File: config.mk
export PLATFORM = asap7
export DESIGN_NAME = adc_sample_packer_flat
export DESIGN_NICKNAME = d
export VERILOG_FILES = /design/src/rtl/adc_sample_packer_if.sv /design/src/rtl/adc_sample_packer.sv /design/src/flat_wrapper.sv
export SDC_FILE = /design/constraint.sdc
export NUM_CORES = 1
export LEC_CHECK = 0
export BUFFER_PORTS_ARGS = -buffer_cell BUFx2_ASAP7_75t_R
export CAP_MARGIN = 40
export CORE_MARGIN = 0.5
export CORE_UTILIZATION = 58
export CORNER = TC
export CTS_BUF_LIST = BUFx16f_ASAP7_75t_R
export DETAILED_ROUTE_END_ITERATION = 8
export PLACE_DENSITY = 0.86
export SYNTH_ARGS = -nofsm -noshare
export SYNTH_HDL_FRONTEND = slang
export SYNTH_SLANG_ARGS = --single-unit
File: constraint.sdc
# times in ps, capacitances in fF
create_clock -name clk_usb -period 370 [get_ports clk_usb]
set_input_delay 74 -clock clk_usb [delete_from_list [all_inputs] [get_ports clk_usb]]
set_output_delay 74 -clock clk_usb [all_outputs]
set_load 2 [all_outputs]
File: src/rtl/adc_sample_packer_if.sv
// Handshake bundle between the capture FIFO / USB read mux side and the ADC sample packer.
// The master modport is the environment; the slave modport is the packer itself.
interface adc_sample_packer_if #(
  parameter int unsigned pCOUNT_WIDTH = 32
);
  logic                    low_res;
  logic                    clear;
  logic [11:0]             in_sample;
  logic                    in_valid;
  logic                    in_ready;
  logic                    flush;
  logic                    flush_done;
  logic [7:0]              out_data;
  logic                    out_valid;
  logic                    out_ready;
  logic [pCOUNT_WIDTH-1:0] byte_count;

  modport master (
    output low_res,
    output clear,
    output in_sample,
    output in_valid,
    output flush,
    output out_ready,
    input  in_ready,
    input  flush_done,
    input  out_data,
    input  out_valid,
    input  byte_count
  );

  modport slave (
    input  low_res,
    input  clear,
    input  in_sample,
    input  in_valid,
    input  flush,
    input  out_ready,
    output in_ready,
    output flush_done,
    output out_data,
    output out_valid,
    output byte_count
  );
endinterface

File: src/rtl/adc_sample_packer.sv
// Packs 12-bit ADC samples into bytes: two samples -> three bytes (12-bit mode) or one byte
// per sample (low-resolution mode), through a 2-entry byte queue with flush and byte count.
module adc_sample_packer #(
  parameter int unsigned pCOUNT_WIDTH = 32,
  parameter int unsigned pQUEUE_DEPTH = 2
) (
  input logic               clk_usb,
  input logic               reset,
  adc_sample_packer_if.slave bus_io
);

  if (pQUEUE_DEPTH != 2) begin : g_bad_depth
    $error("adc_sample_packer: pQUEUE_DEPTH must be 2");
  end

  typedef enum logic [0:0] {
    StP0,
    StP1
  } phase_e;

  phase_e                  state_q, state_d;
  logic [3:0]              nib_q, nib_d;
  logic                    mode_q, mode_d;
  logic                    mode_eff;
  logic [7:0]              ent0_q, ent0_d;
  logic [7:0]              ent1_q, ent1_d;
  logic [1:0]              cnt_q, cnt_d;
  logic                    valid_q, valid_d;
  logic                    flush_pend_q, flush_pend_d;
  logic                    flush_done_q, flush_done_d;
  logic [pCOUNT_WIDTH-1:0] byte_cnt_q, byte_cnt_d;

  logic                    in_ready;
  logic                    accept;
  logic                    pop;
  logic [1:0]              push_n;
  logic [7:0]              push_b0;
  logic [7:0]              push_b1;

  // The mode only latches at a clean byte boundary: no nibble held and nothing queued.
  always_comb begin
    mode_eff = mode_q;
    if (state_q == StP0 && cnt_q == 2'd0) begin
      mode_eff = bus_io.low_res;
    end
  end

  always_comb begin
    in_ready = 1'b0;
    if (bus_io.clear || flush_pend_q) begin
      in_ready = 1'b0;
    end else if (mode_eff || state_q == StP0) begin
      in_ready = (cnt_q < 2'd2);
    end else begin
      // A P1 sample pushes two bytes, so it needs both slots after this cycle's pop.
      in_ready = (cnt_q == 2'd0) || (cnt_q == 2'd1 && bus_io.out_ready);
    end
  end

  assign accept = bus_io.in_valid && in_ready;
  assign pop    = valid_q && bus_io.out_ready;

  // Decide what (if anything) enters the queue this cycle and advance the phase.
  always_comb begin
    push_n       = 2'd0;
    push_b0      = 8'h00;
    push_b1      = 8'h00;
    state_d      = state_q;
    nib_d        = nib_q;
    mode_d       = mode_eff;
    flush_pend_d = flush_pend_q;
    flush_done_d = 1'b0;

    if (accept) begin
      if (mode_eff) begin
        push_n  = 2'd1;
        push_b0 = bus_io.in_sample[11:4];
      end else if (state_q == StP0) begin
        push_n  = 2'd1;
        push_b0 = bus_io.in_sample[11:4];
        nib_d   = bus_io.in_sample[3:0];
        state_d = StP1;
      end else begin
        push_n  = 2'd2;
        push_b0 = {nib_q, bus_io.in_sample[11:8]};
        push_b1 = bus_io.in_sample[7:0];
        state_d = StP0;
      end
    end else if (flush_pend_q && cnt_q != 2'd2) begin
      push_n       = 2'd1;
      push_b0      = {nib_q, 4'h0};
      state_d      = StP0;
      flush_pend_d = 1'b0;
      flush_done_d = 1'b1;
    end

    // Judge the flush against the phase this cycle leaves behind.
    if (bus_io.flush && !flush_pend_q) begin
      if (state_d == StP1) begin
        flush_pend_d = 1'b1;
      end else begin
        flush_done_d = 1'b1;
      end
    end
  end

  // Two-entry byte queue: pop shifts entry 1 to the head, pushes append behind what remains.
  always_comb begin
    ent0_d = ent0_q;
    ent1_d = ent1_q;
    cnt_d  = cnt_q;

    if (pop) begin
      ent0_d = ent1_q;
      cnt_d  = cnt_q - 2'd1;
    end

    if (push_n != 2'd0) begin
      if (cnt_d == 2'd0) begin
        ent0_d = push_b0;
      end else begin
        ent1_d = push_b0;
      end
      cnt_d = cnt_d + 2'd1;
    end

    if (push_n == 2'd2) begin
      ent1_d = push_b1;
      cnt_d  = cnt_d + 2'd1;
    end

    valid_d    = (cnt_d != 2'd0);
    byte_cnt_d = byte_cnt_q + pCOUNT_WIDTH'(pop);
  end

  always_ff @(posedge clk_usb or posedge reset) begin
    if (reset) begin
      state_q      <= StP0;
      nib_q        <= 4'h0;
      mode_q       <= 1'b0;
      ent0_q       <= 8'h00;
      ent1_q       <= 8'h00;
      cnt_q        <= 2'd0;
      valid_q      <= 1'b0;
      flush_pend_q <= 1'b0;
      flush_done_q <= 1'b0;
      byte_cnt_q   <= '0;
    end else if (bus_io.clear) begin
      state_q      <= StP0;
      nib_q        <= 4'h0;
      mode_q       <= mode_d;
      ent0_q       <= 8'h00;
      ent1_q       <= 8'h00;
      cnt_q        <= 2'd0;
      valid_q      <= 1'b0;
      flush_pend_q <= 1'b0;
      flush_done_q <= 1'b0;
      byte_cnt_q   <= '0;
    end else begin
      state_q      <= state_d;
      nib_q        <= nib_d;
      mode_q       <= mode_d;
      ent0_q       <= ent0_d;
      ent1_q       <= ent1_d;
      cnt_q        <= cnt_d;
      valid_q      <= valid_d;
      flush_pend_q <= flush_pend_d;
      flush_done_q <= flush_done_d;
      byte_cnt_q   <= byte_cnt_d;
    end
  end

  assign bus_io.in_ready   = in_ready;
  assign bus_io.out_data   = ent0_q;
  assign bus_io.out_valid  = valid_q;
  assign bus_io.flush_done = flush_done_q;
  assign bus_io.byte_count = byte_cnt_q;

`ifndef SYNTHESIS
  a_cnt_max : assert property (@(posedge clk_usb) disable iff (reset) cnt_q <= 2'd2);

  a_valid_tracks_cnt : assert property (@(posedge clk_usb) disable iff (reset)
    valid_q == (cnt_q != 2'd0));

  a_head_stable : assert property (@(posedge clk_usb) disable iff (reset)
    (valid_q && !bus_io.out_ready && !bus_io.clear) |=> $stable(ent0_q));
`endif

endmodule

File: src/flat_wrapper.sv
// flat-port wrapper written by rule: the top's interface ports become plain ports
module adc_sample_packer_flat 
#(
  parameter int unsigned pCOUNT_WIDTH = 32,
  parameter int unsigned pQUEUE_DEPTH = 2
)
  (clk_usb, reset, bus_io_low_res, bus_io_clear, bus_io_in_sample, bus_io_in_valid, bus_io_flush, bus_io_out_ready, bus_io_in_ready, bus_io_flush_done, bus_io_out_data, bus_io_out_valid, bus_io_byte_count);
  adc_sample_packer_if #(.pCOUNT_WIDTH(pCOUNT_WIDTH)) bus_io_i ();
  input logic clk_usb;
  input logic reset;
  input wire logic [$bits(bus_io_i.low_res)-1:0] bus_io_low_res;
  input wire logic [$bits(bus_io_i.clear)-1:0] bus_io_clear;
  input wire logic [$bits(bus_io_i.in_sample)-1:0] bus_io_in_sample;
  input wire logic [$bits(bus_io_i.in_valid)-1:0] bus_io_in_valid;
  input wire logic [$bits(bus_io_i.flush)-1:0] bus_io_flush;
  input wire logic [$bits(bus_io_i.out_ready)-1:0] bus_io_out_ready;
  output wire logic [$bits(bus_io_i.in_ready)-1:0] bus_io_in_ready;
  output wire logic [$bits(bus_io_i.flush_done)-1:0] bus_io_flush_done;
  output wire logic [$bits(bus_io_i.out_data)-1:0] bus_io_out_data;
  output wire logic [$bits(bus_io_i.out_valid)-1:0] bus_io_out_valid;
  output wire logic [$bits(bus_io_i.byte_count)-1:0] bus_io_byte_count;
  assign bus_io_i.low_res = bus_io_low_res;
  assign bus_io_i.clear = bus_io_clear;
  assign bus_io_i.in_sample = bus_io_in_sample;
  assign bus_io_i.in_valid = bus_io_in_valid;
  assign bus_io_i.flush = bus_io_flush;
  assign bus_io_i.out_ready = bus_io_out_ready;
  assign bus_io_in_ready = bus_io_i.in_ready;
  assign bus_io_flush_done = bus_io_i.flush_done;
  assign bus_io_out_data = bus_io_i.out_data;
  assign bus_io_out_valid = bus_io_i.out_valid;
  assign bus_io_byte_count = bus_io_i.byte_count;
  adc_sample_packer #(.pCOUNT_WIDTH(pCOUNT_WIDTH), .pQUEUE_DEPTH(pQUEUE_DEPTH)) u_core (.clk_usb(clk_usb), .reset(reset), .bus_io(bus_io_i));
endmodule
File: asap7_excerpts/config.mk
# Excerpt of asap7/config.mk
# The design's config.mk overrides what is set with ?=.
export DONT_USE_CELLS          = *x1p*_ASAP7* *xp*_ASAP7*
export DONT_USE_CELLS          += SDF* ICG*
export IO_PLACER_H             ?= M4
export IO_PLACER_V             ?= M5
export MIN_ROUTING_LAYER       ?= M2
export MIN_CLK_ROUTING_LAYER   ?= M4
export MAX_ROUTING_LAYER       ?= M7
File: asap7_excerpts/tech.lef
# Excerpt of asap7/lef/asap7_tech_1x_201209.lef
LAYER M2
  TYPE ROUTING ;
  DIRECTION HORIZONTAL ;
  WIDTH 0.018 ;
  PITCH 0.045 0.036 ;
END M2
LAYER M3
  TYPE ROUTING ;
  DIRECTION VERTICAL ;
  PITCH 0.036 ;
  WIDTH 0.018 ;
END M3
LAYER M4
  TYPE ROUTING ;
  DIRECTION HORIZONTAL ;
  PITCH 0.048 ;
  WIDTH 0.024 ;
END M4
LAYER M5
  TYPE ROUTING ;
  DIRECTION VERTICAL ;
  PITCH 0.048 ;
  WIDTH 0.024 ;
END M5
LAYER M6
  TYPE ROUTING ;
  DIRECTION HORIZONTAL ;
  PITCH 0.064 ;
  WIDTH 0.032 ;
END M6
LAYER M7
  TYPE ROUTING ;
  DIRECTION VERTICAL ;
  PITCH 0.064 ;
  WIDTH 0.032 ;
  TYPE ROUTING ;
  DIRECTION VERTICAL ;
END M7
# Excerpt of asap7/lef/asap7sc7p5t_28_R_1x_220121a.lef
SITE asap7sc7p5t
  CLASS CORE ;
  SIZE 0.054 BY 0.270 ;
END asap7sc7p5t
File: asap7_excerpts/setRC.tcl
# Excerpt of asap7/setRC.tcl
# kohm/um and fF/um, for estimates until the routed wires are extracted.
set_layer_rc -layer M2 -resistance 4.62311E-02 -capacitance 1.84542E-01
set_layer_rc -layer M3 -resistance 3.63251E-02 -capacitance 1.53955E-01
set_layer_rc -layer M4 -resistance 2.03083E-02 -capacitance 1.89434E-01
set_layer_rc -layer M5 -resistance 1.93005E-02 -capacitance 1.71593E-01
set_layer_rc -layer M6 -resistance 1.18619E-02 -capacitance 1.76146E-01
set_layer_rc -layer M7 -resistance 1.25311E-02 -capacitance 1.47030E-01
set_wire_rc -signal -resistance 3.23151E-02 -capacitance 1.73323E-01
set_wire_rc -clock -resistance 5.13971E-02 -capacitance 1.44549E-01
File: asap7_excerpts/cells.lib
/* An excerpt, not the whole library; the values are those that the flow read. It holds, for a
   selection of cell families, the type with the most instances after synthesis of the first run. It
   also covers part of the worst setup path after layout of the first run. Delay tables are given
   for some arcs of that path. Units and nominal conditions, the same in each file, are given once.
   Other cells, attributes and tables are omitted. */
/* asap7/lib/NLDM/asap7sc7p5t_INVBUF_RVT_TT_nldm_220122.lib.gz */
library (asap7sc7p5t_INVBUF_RVT_TT_nldm_211120) {
  delay_model : table_lookup;
  capacitive_load_unit (1,ff);
  leakage_power_unit : "1pW";
  time_unit : "1ps";
  voltage_unit : "1V";
  input_threshold_pct_fall : 50;
  input_threshold_pct_rise : 50;
  nom_temperature : 25;
  nom_voltage : 0.7;
  output_threshold_pct_fall : 50;
  output_threshold_pct_rise : 50;
  slew_lower_threshold_pct_fall : 10;
  slew_lower_threshold_pct_rise : 10;
  slew_upper_threshold_pct_fall : 90;
  slew_upper_threshold_pct_rise : 90;
  operating_conditions (PVT_0P7V_25C) {
    process : 1;
    temperature : 25;
    voltage : 0.7;
  }
  lu_table_template (delay_template_7x7_x1) {
    variable_1 : input_net_transition;
    variable_2 : total_output_net_capacitance;
  }
  cell (BUFx3_ASAP7_75t_R) {
    area : 0.08748;
    pin (Y) {
      direction : output;
      function : "A";
      timing () {
        related_pin : "A";
        timing_sense : positive_unate;
        timing_type : combinational;
        cell_fall (delay_template_7x7_x1) {
          index_1 ("5, 10, 20, 40, 80, 160, 320");
          index_2 ("1.44, 2.88, 5.76, 11.52, 23.04, 46.08, 92.16");
          values ( \
            "16.6395, 18.8667, 22.6254, 29.2754, 41.9648, 67.0208, 116.975", \
            "18.3329, 20.5664, 24.3236, 30.9962, 43.6936, 68.7655, 118.733", \
            "22.0225, 24.2364, 27.9728, 34.4761, 47.1618, 72.2073, 122.171", \
            "28.2286, 30.5576, 34.4179, 41.1153, 53.6814, 78.6843, 128.637", \
            "36.802, 39.3076, 43.3931, 50.3196, 63.009, 88.0221, 137.98", \
            "48.5232, 51.374, 55.7983, 62.9923, 75.8811, 100.929, 150.946", \
            "64.3952, 67.6884, 72.6856, 80.5673, 93.6845, 118.575, 168.232" \
          );
        }
      }
    }
    pin (A) {
      direction : input;
      capacitance : 0.62959;
      rise_capacitance : 0.62959;
      fall_capacitance : 0.629566;
    }
  }
  cell (INVx1_ASAP7_75t_R) {
    area : 0.04374;
    leakage_power () {
      value : 51.1588;
    }
    pin (Y) {
      direction : output;
      function : "!A";
    }
    pin (A) {
      direction : input;
      capacitance : 0.619928;
      rise_capacitance : 0.619928;
      fall_capacitance : 0.619647;
    }
  }
}
/* asap7/lib/NLDM/asap7sc7p5t_SEQ_RVT_TT_nldm_220123.lib */
library (asap7sc7p5t_SEQ_RVT_TT_nldm_220123) {
  cell (DFFASRHQNx1_ASAP7_75t_R) {
    area : 0.37908;
    leakage_power () {
      value : 288.555;
    }
    pin (QN) {
      direction : output;
      function : "IQN";
    }
    pin (CLK) {
      direction : input;
      capacitance : 0.462899;
      rise_capacitance : 0.462899;
      fall_capacitance : 0.461096;
    }
    pin (D) {
      direction : input;
      capacitance : 0.561679;
      rise_capacitance : 0.561679;
      fall_capacitance : 0.558755;
    }
    pin (RESETN) {
      direction : input;
      capacitance : 0.73979;
      rise_capacitance : 0.73979;
      fall_capacitance : 0.737324;
    }
    pin (SETN) {
      direction : input;
      capacitance : 1.07945;
      rise_capacitance : 1.07724;
      fall_capacitance : 1.07945;
    }
    ff (IQN,IQNN) {
      clear : "!SETN";
      clocked_on : "CLK";
      next_state : "!D";
      preset : "!RESETN";
    }
  }
}
/* asap7/lib/NLDM/asap7sc7p5t_SIMPLE_RVT_TT_nldm_211120.lib.gz */
library (asap7sc7p5t_SIMPLE_RVT_TT_nldm_211120) {
  lu_table_template (delay_template_7x7_x1) {
    variable_1 : input_net_transition;
    variable_2 : total_output_net_capacitance;
  }
  cell (AND2x2_ASAP7_75t_R) {
    area : 0.08748;
    leakage_power () {
      value : 149.786;
    }
    pin (Y) {
      direction : output;
      function : "(A * B)";
    }
    pin (A) {
      direction : input;
      capacitance : 0.483326;
      rise_capacitance : 0.483326;
      fall_capacitance : 0.470103;
    }
    pin (B) {
      direction : input;
      capacitance : 0.526322;
      rise_capacitance : 0.526025;
      fall_capacitance : 0.526322;
    }
  }
  cell (OR3x1_ASAP7_75t_R) {
    area : 0.08748;
    leakage_power () {
      value : 98.7865;
    }
    pin (Y) {
      direction : output;
      function : "(A) + (B) + (C)";
    }
    pin (A) {
      direction : input;
      capacitance : 0.591509;
      rise_capacitance : 0.591509;
      fall_capacitance : 0.589412;
    }
    pin (B) {
      direction : input;
      capacitance : 0.553062;
      rise_capacitance : 0.541743;
      fall_capacitance : 0.553062;
    }
    pin (C) {
      direction : input;
      capacitance : 0.553348;
      rise_capacitance : 0.540973;
      fall_capacitance : 0.553348;
    }
  }
  cell (OR5x1_ASAP7_75t_R) {
    area : 0.11664;
    pin (Y) {
      direction : output;
      function : "(A) + (B) + (C) + (D) + (E)";
      timing () {
        related_pin : "D";
        timing_sense : positive_unate;
        timing_type : combinational;
        cell_fall (delay_template_7x7_x1) {
          index_1 ("5, 10, 20, 40, 80, 160, 320");
          index_2 ("0.72, 1.44, 2.88, 5.76, 11.52, 23.04, 46.08");
          values ( \
            "44.6908, 49.2115, 56.4954, 68.3549, 88.8618, 127.063, 201.907", \
            "45.8259, 50.3696, 57.6235, 69.4994, 90.048, 128.197, 203.048", \
            "47.8468, 52.3726, 59.6515, 71.5095, 92.0576, 130.219, 205.047", \
            "51.3961, 55.9351, 63.1926, 75.0521, 95.6129, 133.757, 208.621", \
            "56.8545, 61.5112, 68.937, 80.9289, 101.544, 139.736, 214.59", \
            "64.6444, 69.4907, 77.1637, 89.4684, 110.467, 149.096, 224.027", \
            "76.0607, 81.3462, 89.5397, 102.439, 123.923, 162.694, 238.036" \
          );
        }
      }
    }
    pin (A) {
      direction : input;
      capacitance : 0.516661;
      rise_capacitance : 0.516661;
      fall_capacitance : 0.515297;
    }
    pin (B) {
      direction : input;
      capacitance : 0.469667;
      rise_capacitance : 0.458156;
      fall_capacitance : 0.469667;
    }
    pin (C) {
      direction : input;
      capacitance : 0.468006;
      rise_capacitance : 0.456165;
      fall_capacitance : 0.468006;
    }
    pin (D) {
      direction : input;
      capacitance : 0.468636;
      rise_capacitance : 0.457041;
      fall_capacitance : 0.468636;
    }
    pin (E) {
      direction : input;
      capacitance : 0.505944;
      rise_capacitance : 0.493509;
      fall_capacitance : 0.505944;
    }
  }
}
-- Use of the excerpt's cells after synthesis of the first run
- instances and area (library cell ; count ; area (um2)):
    INVx1 ; 62 ; 2.712
    DFFASRHQNx1 ; 59 ; 22.366
    OR3x1 ; 33 ; 2.887
    AND2x2 ; 29 ; 2.537
    OR5x1 ; 5 ; 0.583
    BUFx3 ; 2 ; 0.175
    types not in the excerpt (26) ; 182 ; 20.091
    all cells ; 372 ; 51.351

-- Worst setup path after layout of the first run, arc by arc
Extracted parasitics: loads include the wires, and delays are computed at the effective capacitance, not at the whole load.
- kind: flip-flop to flip-flop
- launch clock arrival: 46.0 ps
- arc by arc (library cell ; timing arc ; edges ; input wire delay (ps) ; input transition (ps) ; fanout ; output load (fF) ; arc delay (ps) ; arrival at the output (ps)):
    DFFASRHQNx1 ; CLK->QN ; rise->fall ; 0.0 ; 9.5 ; 7 ; 4.75 ; 77.0 ; 123.0
    OR5x1 ; D->Y ; fall->fall ; 0.3 ; 53.5 ; 9 ; 6.09 ; 77.8 ; 201.2
    BUFx3 ; A->Y ; fall->fall ; 0.4 ; 54.9 ; 4 ; 3.29 ; 34.3 ; 235.8
    OR3x1 ; C->Y ; fall->fall ; 0.2 ; 13.9 ; 3 ; 2.22 ; 36.6 ; 272.7
    OR2x2 ; B->Y ; fall->fall ; 0.1 ; 23.3 ; 3 ; 2.66 ; 31.1 ; 303.9
    XNOR2x2 ; B->Y ; fall->rise ; 0.2 ; 16.0 ; 1 ; 0.54 ; 29.5 ; 333.6
    AND2x2 ; B->Y ; rise->rise ; 0.0 ; 8.8 ; 1 ; 0.64 ; 18.6 ; 352.2
- arrival time: 352.3 ps
- required time: 396.0 ps
- setup slack: 43.7 ps

==> results of run 1 <==
-- routing by layer --
layer,wire length (um),GRT usage,share of wire,up-vias
M7,0,0,0,-
M6,0,0,0,0
M5,26,0.0303,0.027,0
M4,95,0.0315,0.097,48
M3,533,0.262,0.54,254
M2,325,0.246,0.33,2088
M1,-,-,-,1446
-- where the power goes --
group / total, uW / internal (uW) / switching [uW]
clock network: 261 / 171 / 89.9
logic: 250 / 119 / 130
registers: 191 / 169 / 22.4
total: 702 / 459 / 242
-- cells in the final DEF (no fill, tap or decap), types with 10 or more instances in the layout --
| cell | n |
|---|---|
| OR3x1 | 33 |
| DFFASRHQNx1 | 59 |
| AND2x2 | 29 |
| BUFx16f | 10 |
| XNOR2x2 | 13 |
| XNOR2x1 | 12 |
| AO21x1 | 23 |
| OA21x2 | 10 |
| BUFx2 | 61 |
| BUFx3 | 12 |
| TIEHIx1 | 59 |
| OR4x1 | 12 |
| AND3x1 | 24 |
| AO32x1 | 12 |
| INVx1 | 62 |
-- worst min-delay path by stage --
stage                                            start                      endpoint  slack, ps  cells after the start
after floorplan           u_core.ent1_q[0]$_DFFE_PP0P_  u_core.ent1_q[0]$_DFFE_PP0P_         68                      2
after global placement    u_core.ent1_q[1]$_DFFE_PP0P_  u_core.ent1_q[1]$_DFFE_PP0P_         70                      2
after detailed placement  u_core.ent1_q[3]$_DFFE_PP0P_  u_core.ent1_q[3]$_DFFE_PP0P_         70                      2
after CTS                          bus_io_in_sample[0]   u_core.nib_q[0]$_DFFE_PP0P_         53                      2
after global routing               bus_io_in_sample[0]   u_core.nib_q[0]$_DFFE_PP0P_         52                      2
final                              bus_io_in_sample[0]   u_core.nib_q[0]$_DFFE_PP0P_         54                      2
-- layout make-up --
cell class | count | area, um^2 | share of cell area
Tap cell | 68 | 1.98 | 0.0311
Multi-Input combinational cell | 235 | 25.0 | 0.391
Tie cell | 59 | 2.58 | 0.0404
Timing Repair Buffer | 74 | 5.82 | 0.0911
Clock inverter | 7 | 0.437 | 0.00685
Clock buffer | 9 | 2.89 | 0.0452
Inverter | 63 | 2.78 | 0.0436
Sequential cell | 59 | 22.4 | 0.350
-- flip-flops by register name (all words and copies together) (netlist names) --
name and flops:
u_core.bus_io.byte_count 32, u_core.bus_io.out_data 8, u_core.ent1_q 8, u_core.nib_q 4, u_core.cnt_q 2, u_core.bus_io.flush_done 1
u_core.bus_io.out_valid 1, u_core.flush_pend_q 1, u_core.mode_q 1, u_core.state_q 1
-- critical path, delay by kind of cell, from the launching register on --
| kind | cells | cell delay [ps] |
|---|---|---|
| buf+inv | 1 | 34 |
| flops | 1 | 77 |
| xor+xnor | 1 | 29 |
| simple gates | 4 | 164 |
-- metrics by stage --
stage          std cells  cell area, um^2   util
2_1_floorplan        430             53.9      -
6_report             574             63.8  0.744
3_3_place_gp         557             60.2  0.702
5_1_grt              574             63.8  0.744
3_5_place_dp         557             60.2  0.702
4_1_cts              573             63.5  0.741
-- cells by family (layout without fill, tap and decap cells) --
| group | Yosys count | after routing | synth area share |
|---|---|---|---|
| xor gates and xnor gates | 25 | 25 | 0.0815 |
| AOI/OAI and AO/OA | 79 | 79 | 0.168 |
| DFF | 59 | 59 | 0.436 |
| other | 1 | 59 | 0.000852 |
| and+or+nand+nor | 131 | 131 | 0.237 |
| buffers and inverters | 77 | 153 | 0.0772 |
==> impl_metrics.ini, run 1 <==
[synth]
ys.flop_type = DFFASRHQNx1
synth_common_cells = INVx1 (62), DFFASRHQNx1 (59), OR3x1 (33), AND2x2 (29), AND3x1 (24)
synth_seq_cells = 59
yosysTopAreaCell = DFFASRHQNx1
synth_top_cells_by_area = DFFASRHQNx1 (44%), OR3x1 (5.6%), INVx1 (5.3%)
synth.distinct_cells = 32
synth_most_common_cell = INVx1
syn_avg_cell_area_um2 = 0.138
yosysWarnings = 1
postSynthCellCount = 372
syn_area_um2 = 51.4
netlist.area_leader.share = 0.436
seq_area_frac_synth = 0.436
async_flop_share = 1.00

[worst_setup_path]
critPathRequiredTime_ps = 396
r2r_start = u_core.bus_io.out_valid$_DFF_PP0_
cp_slowest_cell = OR5x1
reg2reg_depth = 6
r2r-end = u_core.bus_io.byte_count[6]$_DFF_PP0_
cp-end-kind = flip-flop
critPathArrivalTime_ps = 352
cp-start-kind = flip-flop
ff2ff_setup_slack_ps = 44
endpoint = u_core.bus_io.byte_count[6]$_DFF_PP0_
worstSetupStartpoint = u_core.bus_io.out_valid$_DFF_PP0_
max_stage_delay_ps = 78
crit_type = reg2reg
crit_fanout = 9
cp_cell_sequence = OR5x1, BUFx3, OR3x1, OR2x2, XNOR2x2, AND2x2

[sta]
max_clock_freq_mhz = 3060
finalHoldViolCount = 0
relSlewSlack = 0.657
fin_ws_ps = 43.7
rsz0062_at_grt = no
fin_crit_ps = 326
finalSetupViolCount = 0
tightest_slew_ps = 110
hold-worst-slack_ps = 53.6
finalCritPeriodShare = 0.882
final-max-slew-violation-count = 0
finClkSkew_ps = 3.49
tns_ps = 0

[grt]
first_global_vias = 3671
grt_pass1_wl_um = 1660
track_usage = 0.117
grt-ovfl-total = 0
grt_max_degree = 60

[power]
leakagePower_uw = 0.0506
peakVddDrop_mv = 4.14
power_uw = 702
power_per_cell_area_mw_per_mm2 = 11000

[clocking]
cts_setup_buffers = 0
cts_num_sinks = 59
insertion_delay_ps = 47
ctsResizeCount = 0
tritoncts = built
cts_hold_buf = 0
cts.htree.levels = 3
cts_buffers = 9
clk_path_buf_depth = 2
path_clk_slew_ps = 10
clockRootBuffer = BUFx16f

[placed_design]
portBuffers = 61
dpl_worst_slack_ps = 13.6
dp_hpwl_um = 733
gp_congestion = 0.554

[drt]
finalWirelength_um = 981
viasPerCell = 6.68
drtAntennaViolNets = 0
drc = 0
first_pass_iters = 4
wire_per_inst_um = 1.71
vias = 3836
drt_iter0_markers = 117

[floorplanning]
ios = 62
rows = 34
core-area_um2 = 85.8
die-area_um2 = 108
start_util = 0.599
die_w_um = 10.4
die_y_um = 10.4

[worst_hold_path]
hold_class = in2reg

[run_status]
status = finished, final reports clean

[final_layout]
antenna_cells = 0
layout-area-overhead-vs-synth_pct = 24.3
drive_above_1_share = 0.330
nets = 520
nFillCells = 455

[run]
cap_violations = 0
Power figures use the tool's default switching activity.
==> run 2, diff against run 1 <==
- BUFFER_PORTS_ARGS: -buffer_cell BUFx2_ASAP7_75t_R -> -buffer_cell BUFx4_ASAP7_75t_R
- CORE_MARGIN: 0.5 -> 1.5
==> impl_metrics.ini, run 2 (synthesis results as in run 1) <==
[run_status]
status = finished, final reports clean

[worst_setup_path]
cp-end-kind = flip-flop
cp_slowest_cell = OR5x1
critical_path.most_common_cell = OR4x1
max_stage_delay_ps = 83
crit_type = reg2reg
crit_fanout = 12
ff2ff_setup_slack_ps = 43
cp_cell_sequence = OR5x1, OR4x1, OR4x1, XNOR2x1, AND2x2
reg2reg_depth = 5
critPathArrivalTime_ps = 354
critPathRequiredTime_ps = 397
cp-start-kind = flip-flop
r2r-end = u_core.bus_io.byte_count[28]$_DFF_PP0_
r2r_start = u_core.bus_io.byte_count[1]$_DFF_PP0_

[sta]
max_clock_freq_mhz = 3060
finalHoldViolCount = 0
finClkSkew_ps = 3.52
finalCritPeriodShare = 0.885
rsz0062_at_grt = no
finalSetupViolCount = 0
final-max-slew-violation-count = 0
tns_ps = 0
fin_crit_ps = 327
relSlewSlack = 0.659
tightest_slew_ps = 109

[grt]
grt_max_degree = 60
track_usage = 0.0893
grt_pass1_wl_um = 1770
first_global_vias = 3691
grt-ovfl-total = 0

[worst_hold_path]
min_path_cells = 2
hold_class = in2reg
whs_endpoint = u_core.nib_q[1]$_DFFE_PP0P_
min_from = bus_io_in_sample[1]

[placed_design]
gp_congestion = 0.532
dp_hpwl_um = 822
portBuffers = 61

[clocking]
clockRootBuffer = BUFx16f
cts_hold_buf = 0
cts.htree.levels = 3
insertion_delay_ps = 47
clk_path_buf_depth = 2
cts_setup_buffers = 0
ctsResizeCount = 0
cts_num_sinks = 59
cts_buffers = 9
tritoncts = built
path_clk_slew_ps = 10

[drt]
vias = 3864
drt_iter0_markers = 91
wl_m4_um = 130
drt-m2-wl_um = 338
dr_wl_m3_um = 585
viasPerCell = 6.73
drtAntennaViolNets = 0
finalWirelength_um = 1090
drc = 0
wire_per_inst_um = 1.90
first_pass_iters = 4

[floorplanning]
core-area_um2 = 86.3
die-area_um2 = 154
start_util = 0.595
die_w_um = 12.4
die_y_um = 12.4
rows = 34
ios = 62

[final_layout]
final_util = 0.763
antenna_cells = 0
drive_above_1_share = 0.332
largest_reg_flops = 32
final_cell_mix = INVx1 (61), BUFx4 (61), DFFASRHQNx1 (59), TIEHIx1 (59), OR3x1 (33)
seqCellArea_um2 = 22.4
layout-area-overhead-vs-synth_pct = 28.1
nets = 521
multi_input_area_um2 = 25.0
nFillCells = 425

[run]
cap_violations = 0

[power]
power_per_cell_area_mw_per_mm2 = 10900
peakVddDrop_mv = 3.67
leakagePower_uw = 0.0558
## run 2: stage by stage
stage / setup slack, ps / cell area [um^2] / instances / total power (uW) / hold WS, ps
floorplan: 64.4 / 53.9 / 430 / 398 / 67.8
global placement: 13.5 / 62.1 / 558 / 450 / 69.7
detailed placement: 9.61 / 62.1 / 558 / 454 / 69.1
CTS: 45.7 / 65.3 / 573 / 716 / 59.7
global route: 35.6 / 65.8 / 574 / 739 / 56.8
finish: 42.7 / 65.8 / 574 / 718 / 60.0
## run 2: cell type report
type / instances / share of cell area
clock buffer: 9 / 0.0439
inverter: 63 / 0.0423
sequential: 59 / 0.340
multi-input combinational: 235 / 0.380
timing repair buffer: 75 / 0.119
tap: 68 / 0.0301
tie: 59 / 0.0392
clock inverter: 6 / 0.00621
## run 2: metal layers
metal  track usage  vias to the layer above  share of wire
M3           0.198                      290           0.54
M4          0.0262                       46           0.12
M2           0.181                     2075           0.31
M6               0                        0              0
M5          0.0286                        0          0.033
M1               -                     1453              -
M7               0                        -              0
## run 2: worst max path at each step
stage | cells after the start | end | from
2_1_floorplan | 7 | u_core.bus_io.byte_count[21]$_DFF_PP0_ | bus_io_out_ready
3_3_place_gp | 7 | u_core.bus_io.byte_count[24]$_DFF_PP0_ | bus_io_out_ready
3_5_place_dp | 7 | u_core.bus_io.byte_count[28]$_DFF_PP0_ | bus_io_out_ready
4_1_cts | 5 | u_core.bus_io.byte_count[28]$_DFF_PP0_ | u_core.bus_io.byte_count[1]$_DFF_PP0_
5_1_grt | 5 | u_core.bus_io.byte_count[28]$_DFF_PP0_ | u_core.bus_io.byte_count[1]$_DFF_PP0_
6_report | 5 | u_core.bus_io.byte_count[28]$_DFF_PP0_ | u_core.bus_io.byte_count[1]$_DFF_PP0_
## run 2: critical path: cells and delay by family, from the launching register on
family | cells | cell delay [ps]
DFF | 1 | 73
and+or+nand+nor | 4 | 218
xor gates and xnor gates | 1 | 14
## run 2: power by group
part	leakage [uW]	internal (uW)	total [uW]	switching, uW
Sequential	0.00857	169	188	19.7
Clock	0.00501	171	262	90.9
Combinational	0.0422	133	268	135
==> run 3, diff against run 2 <==
- PLACE_DENSITY: 0.86 -> 0.79
==> impl_metrics.ini, run 3 (synthesis results as in run 1) <==
[run_status]
status = finished, final reports clean

[grt]
grt_max_degree = 47
track_usage = 0.0899
first_global_vias = 3678
grt_pass1_wl_um = 1780
grt-ovfl-total = 0

[final_layout]
layout_commonest_cell = INVx1
nFillCells = 459
seqCellArea_um2 = 22.4
final_cell_mix = INVx1 (63), BUFx4 (61), DFFASRHQNx1 (59), TIEHIx1 (59), OR3x1 (33)
antenna_cells = 0
fin_area_um2 = 65.4
layout-area-overhead-vs-synth_pct = 27.3
drive_above_1_share = 0.327
largest_reg_flops = 32
layout.cells.non_filler = 573
nets = 519
multi_input_area_um2 = 25.0

[sta]
final-max-slew-violation-count = 0
tns_ps = 0
max_clock_freq_mhz = 3020
fin_crit_ps = 331
tightest_slew_ps = 142
relSlewSlack = 0.557
finalCritPeriodShare = 0.895
rsz0062_at_grt = no
finClkSkew_ps = 3.50
finalHoldViolCount = 0
finalSetupViolCount = 0
fin_ws_ps = 39.0

[floorplanning]
ios = 62
die-area_um2 = 154
start_util = 0.595
core-area_um2 = 86.3
die_w_um = 12.4
die_y_um = 12.4
rows = 34

[run]
cap_violations = 0

[placed_design]
gp_congestion = 0.526
placed_area_um2 = 62.0
placed_cells = 557
dpl_worst_slack_ps = 8.06
dp_hpwl_um = 831
portBuffers = 61

[clocking]
insertion_delay_ps = 46
path_clk_slew_ps = 10
cts.htree.levels = 3
tritoncts = built
cts_buffers = 9
clockRootBuffer = BUFx16f
clk_path_buf_depth = 2
cts_num_sinks = 59
ctsResizeCount = 0
cts_setup_buffers = 0
cts_hold_buf = 0

[worst_setup_path]
r2r_start = u_core.bus_io.out_valid$_DFF_PP0_
cp-start-kind = flip-flop
crit_type = reg2reg
crit_fanout = 9
critPathArrivalTime_ps = 357
critPathRequiredTime_ps = 396
r2r-end = u_core.bus_io.byte_count[24]$_DFF_PP0_
ff2ff_setup_slack_ps = 39
reg2reg_depth = 5
cp-end-kind = flip-flop

[drt]
drc = 0
finalWirelength_um = 1100
drtAntennaViolNets = 0
vias = 3899
viasPerCell = 6.80
wire_per_inst_um = 1.92
first_pass_iters = 4
drt_iter0_markers = 96

[worst_hold_path]
min_path_cells = 2
whs_endpoint = u_core.nib_q[2]$_DFFE_PP0P_
min_from = bus_io_in_sample[2]
hold_class = in2reg

[power]
leakagePower_uw = 0.0552
peakVddDrop_mv = 3.70
power_per_cell_area_mw_per_mm2 = 10900
==> run 3: area by class of cell <==
| class | instances | area share |
|---|---|---|
| timing repair buffer | 73 | 0.112 |
| inverter | 63 | 0.0426 |
| tap | 68 | 0.0303 |
| sequential | 59 | 0.342 |
| clock buffer | 9 | 0.0442 |
| clock inverter | 7 | 0.00692 |
| multi-input combinational | 235 | 0.382 |
| tie | 59 | 0.0395 |
==> run 3: metal layers <==
metal,wire length (um),up-vias,global-route usage
M1,-,1448,-
M2,359,2141,0.183
M3,609,268,0.206
M4,108,42,0.0265
M5,25,0,0.0186
M6,0,0,0
M7,0,-,0
==> run 3: how the worst max path moves through the flow <==
stage | startpoint | to | depth (start not counted)
after global placement | bus_io_out_ready | u_core.bus_io.byte_count[24]$_DFF_PP0_ | 7
after CTS | u_core.bus_io.out_valid$_DFF_PP0_ | u_core.bus_io.byte_count[24]$_DFF_PP0_ | 5
after floorplan | bus_io_out_ready | u_core.bus_io.byte_count[21]$_DFF_PP0_ | 7
after global routing | u_core.bus_io.out_valid$_DFF_PP0_ | u_core.ent1_q[4]$_DFFE_PP0P_ | 6
final | u_core.bus_io.out_valid$_DFF_PP0_ | u_core.bus_io.byte_count[24]$_DFF_PP0_ | 5
after detailed placement | bus_io_out_ready | u_core.bus_io.byte_count[24]$_DFF_PP0_ | 7
==> run 3: power by group <==
part	internal, uW	switching (uW)	total (uW)	leakage, uW
clock	172	92.2	264	0.00504
sequential	169	21.7	190	0.00857
combinational	129	132	261	0.0416
==> run 3: worst max-delay path, cell delays in order (launching register included) <==
cell and delay, ps:
DFFASRHQNx1 81, OR5x1 80, OR4x1 62, OR3x1 37, XNOR2x2 30, AND2x2 19
==> run 3: stage by stage <==
step / hold slack, ps / utilization / total power (uW)
final: 61.2 / 0.758 / 716
after global routing: 58.6 / 0.758 / 736
after CTS: 60.2 / 0.758 / 715
after detailed placement: 69.6 / 0.719 / 452
after global placement: 70.0 / 0.719 / 448
after floorplan: 67.8 / - / 398
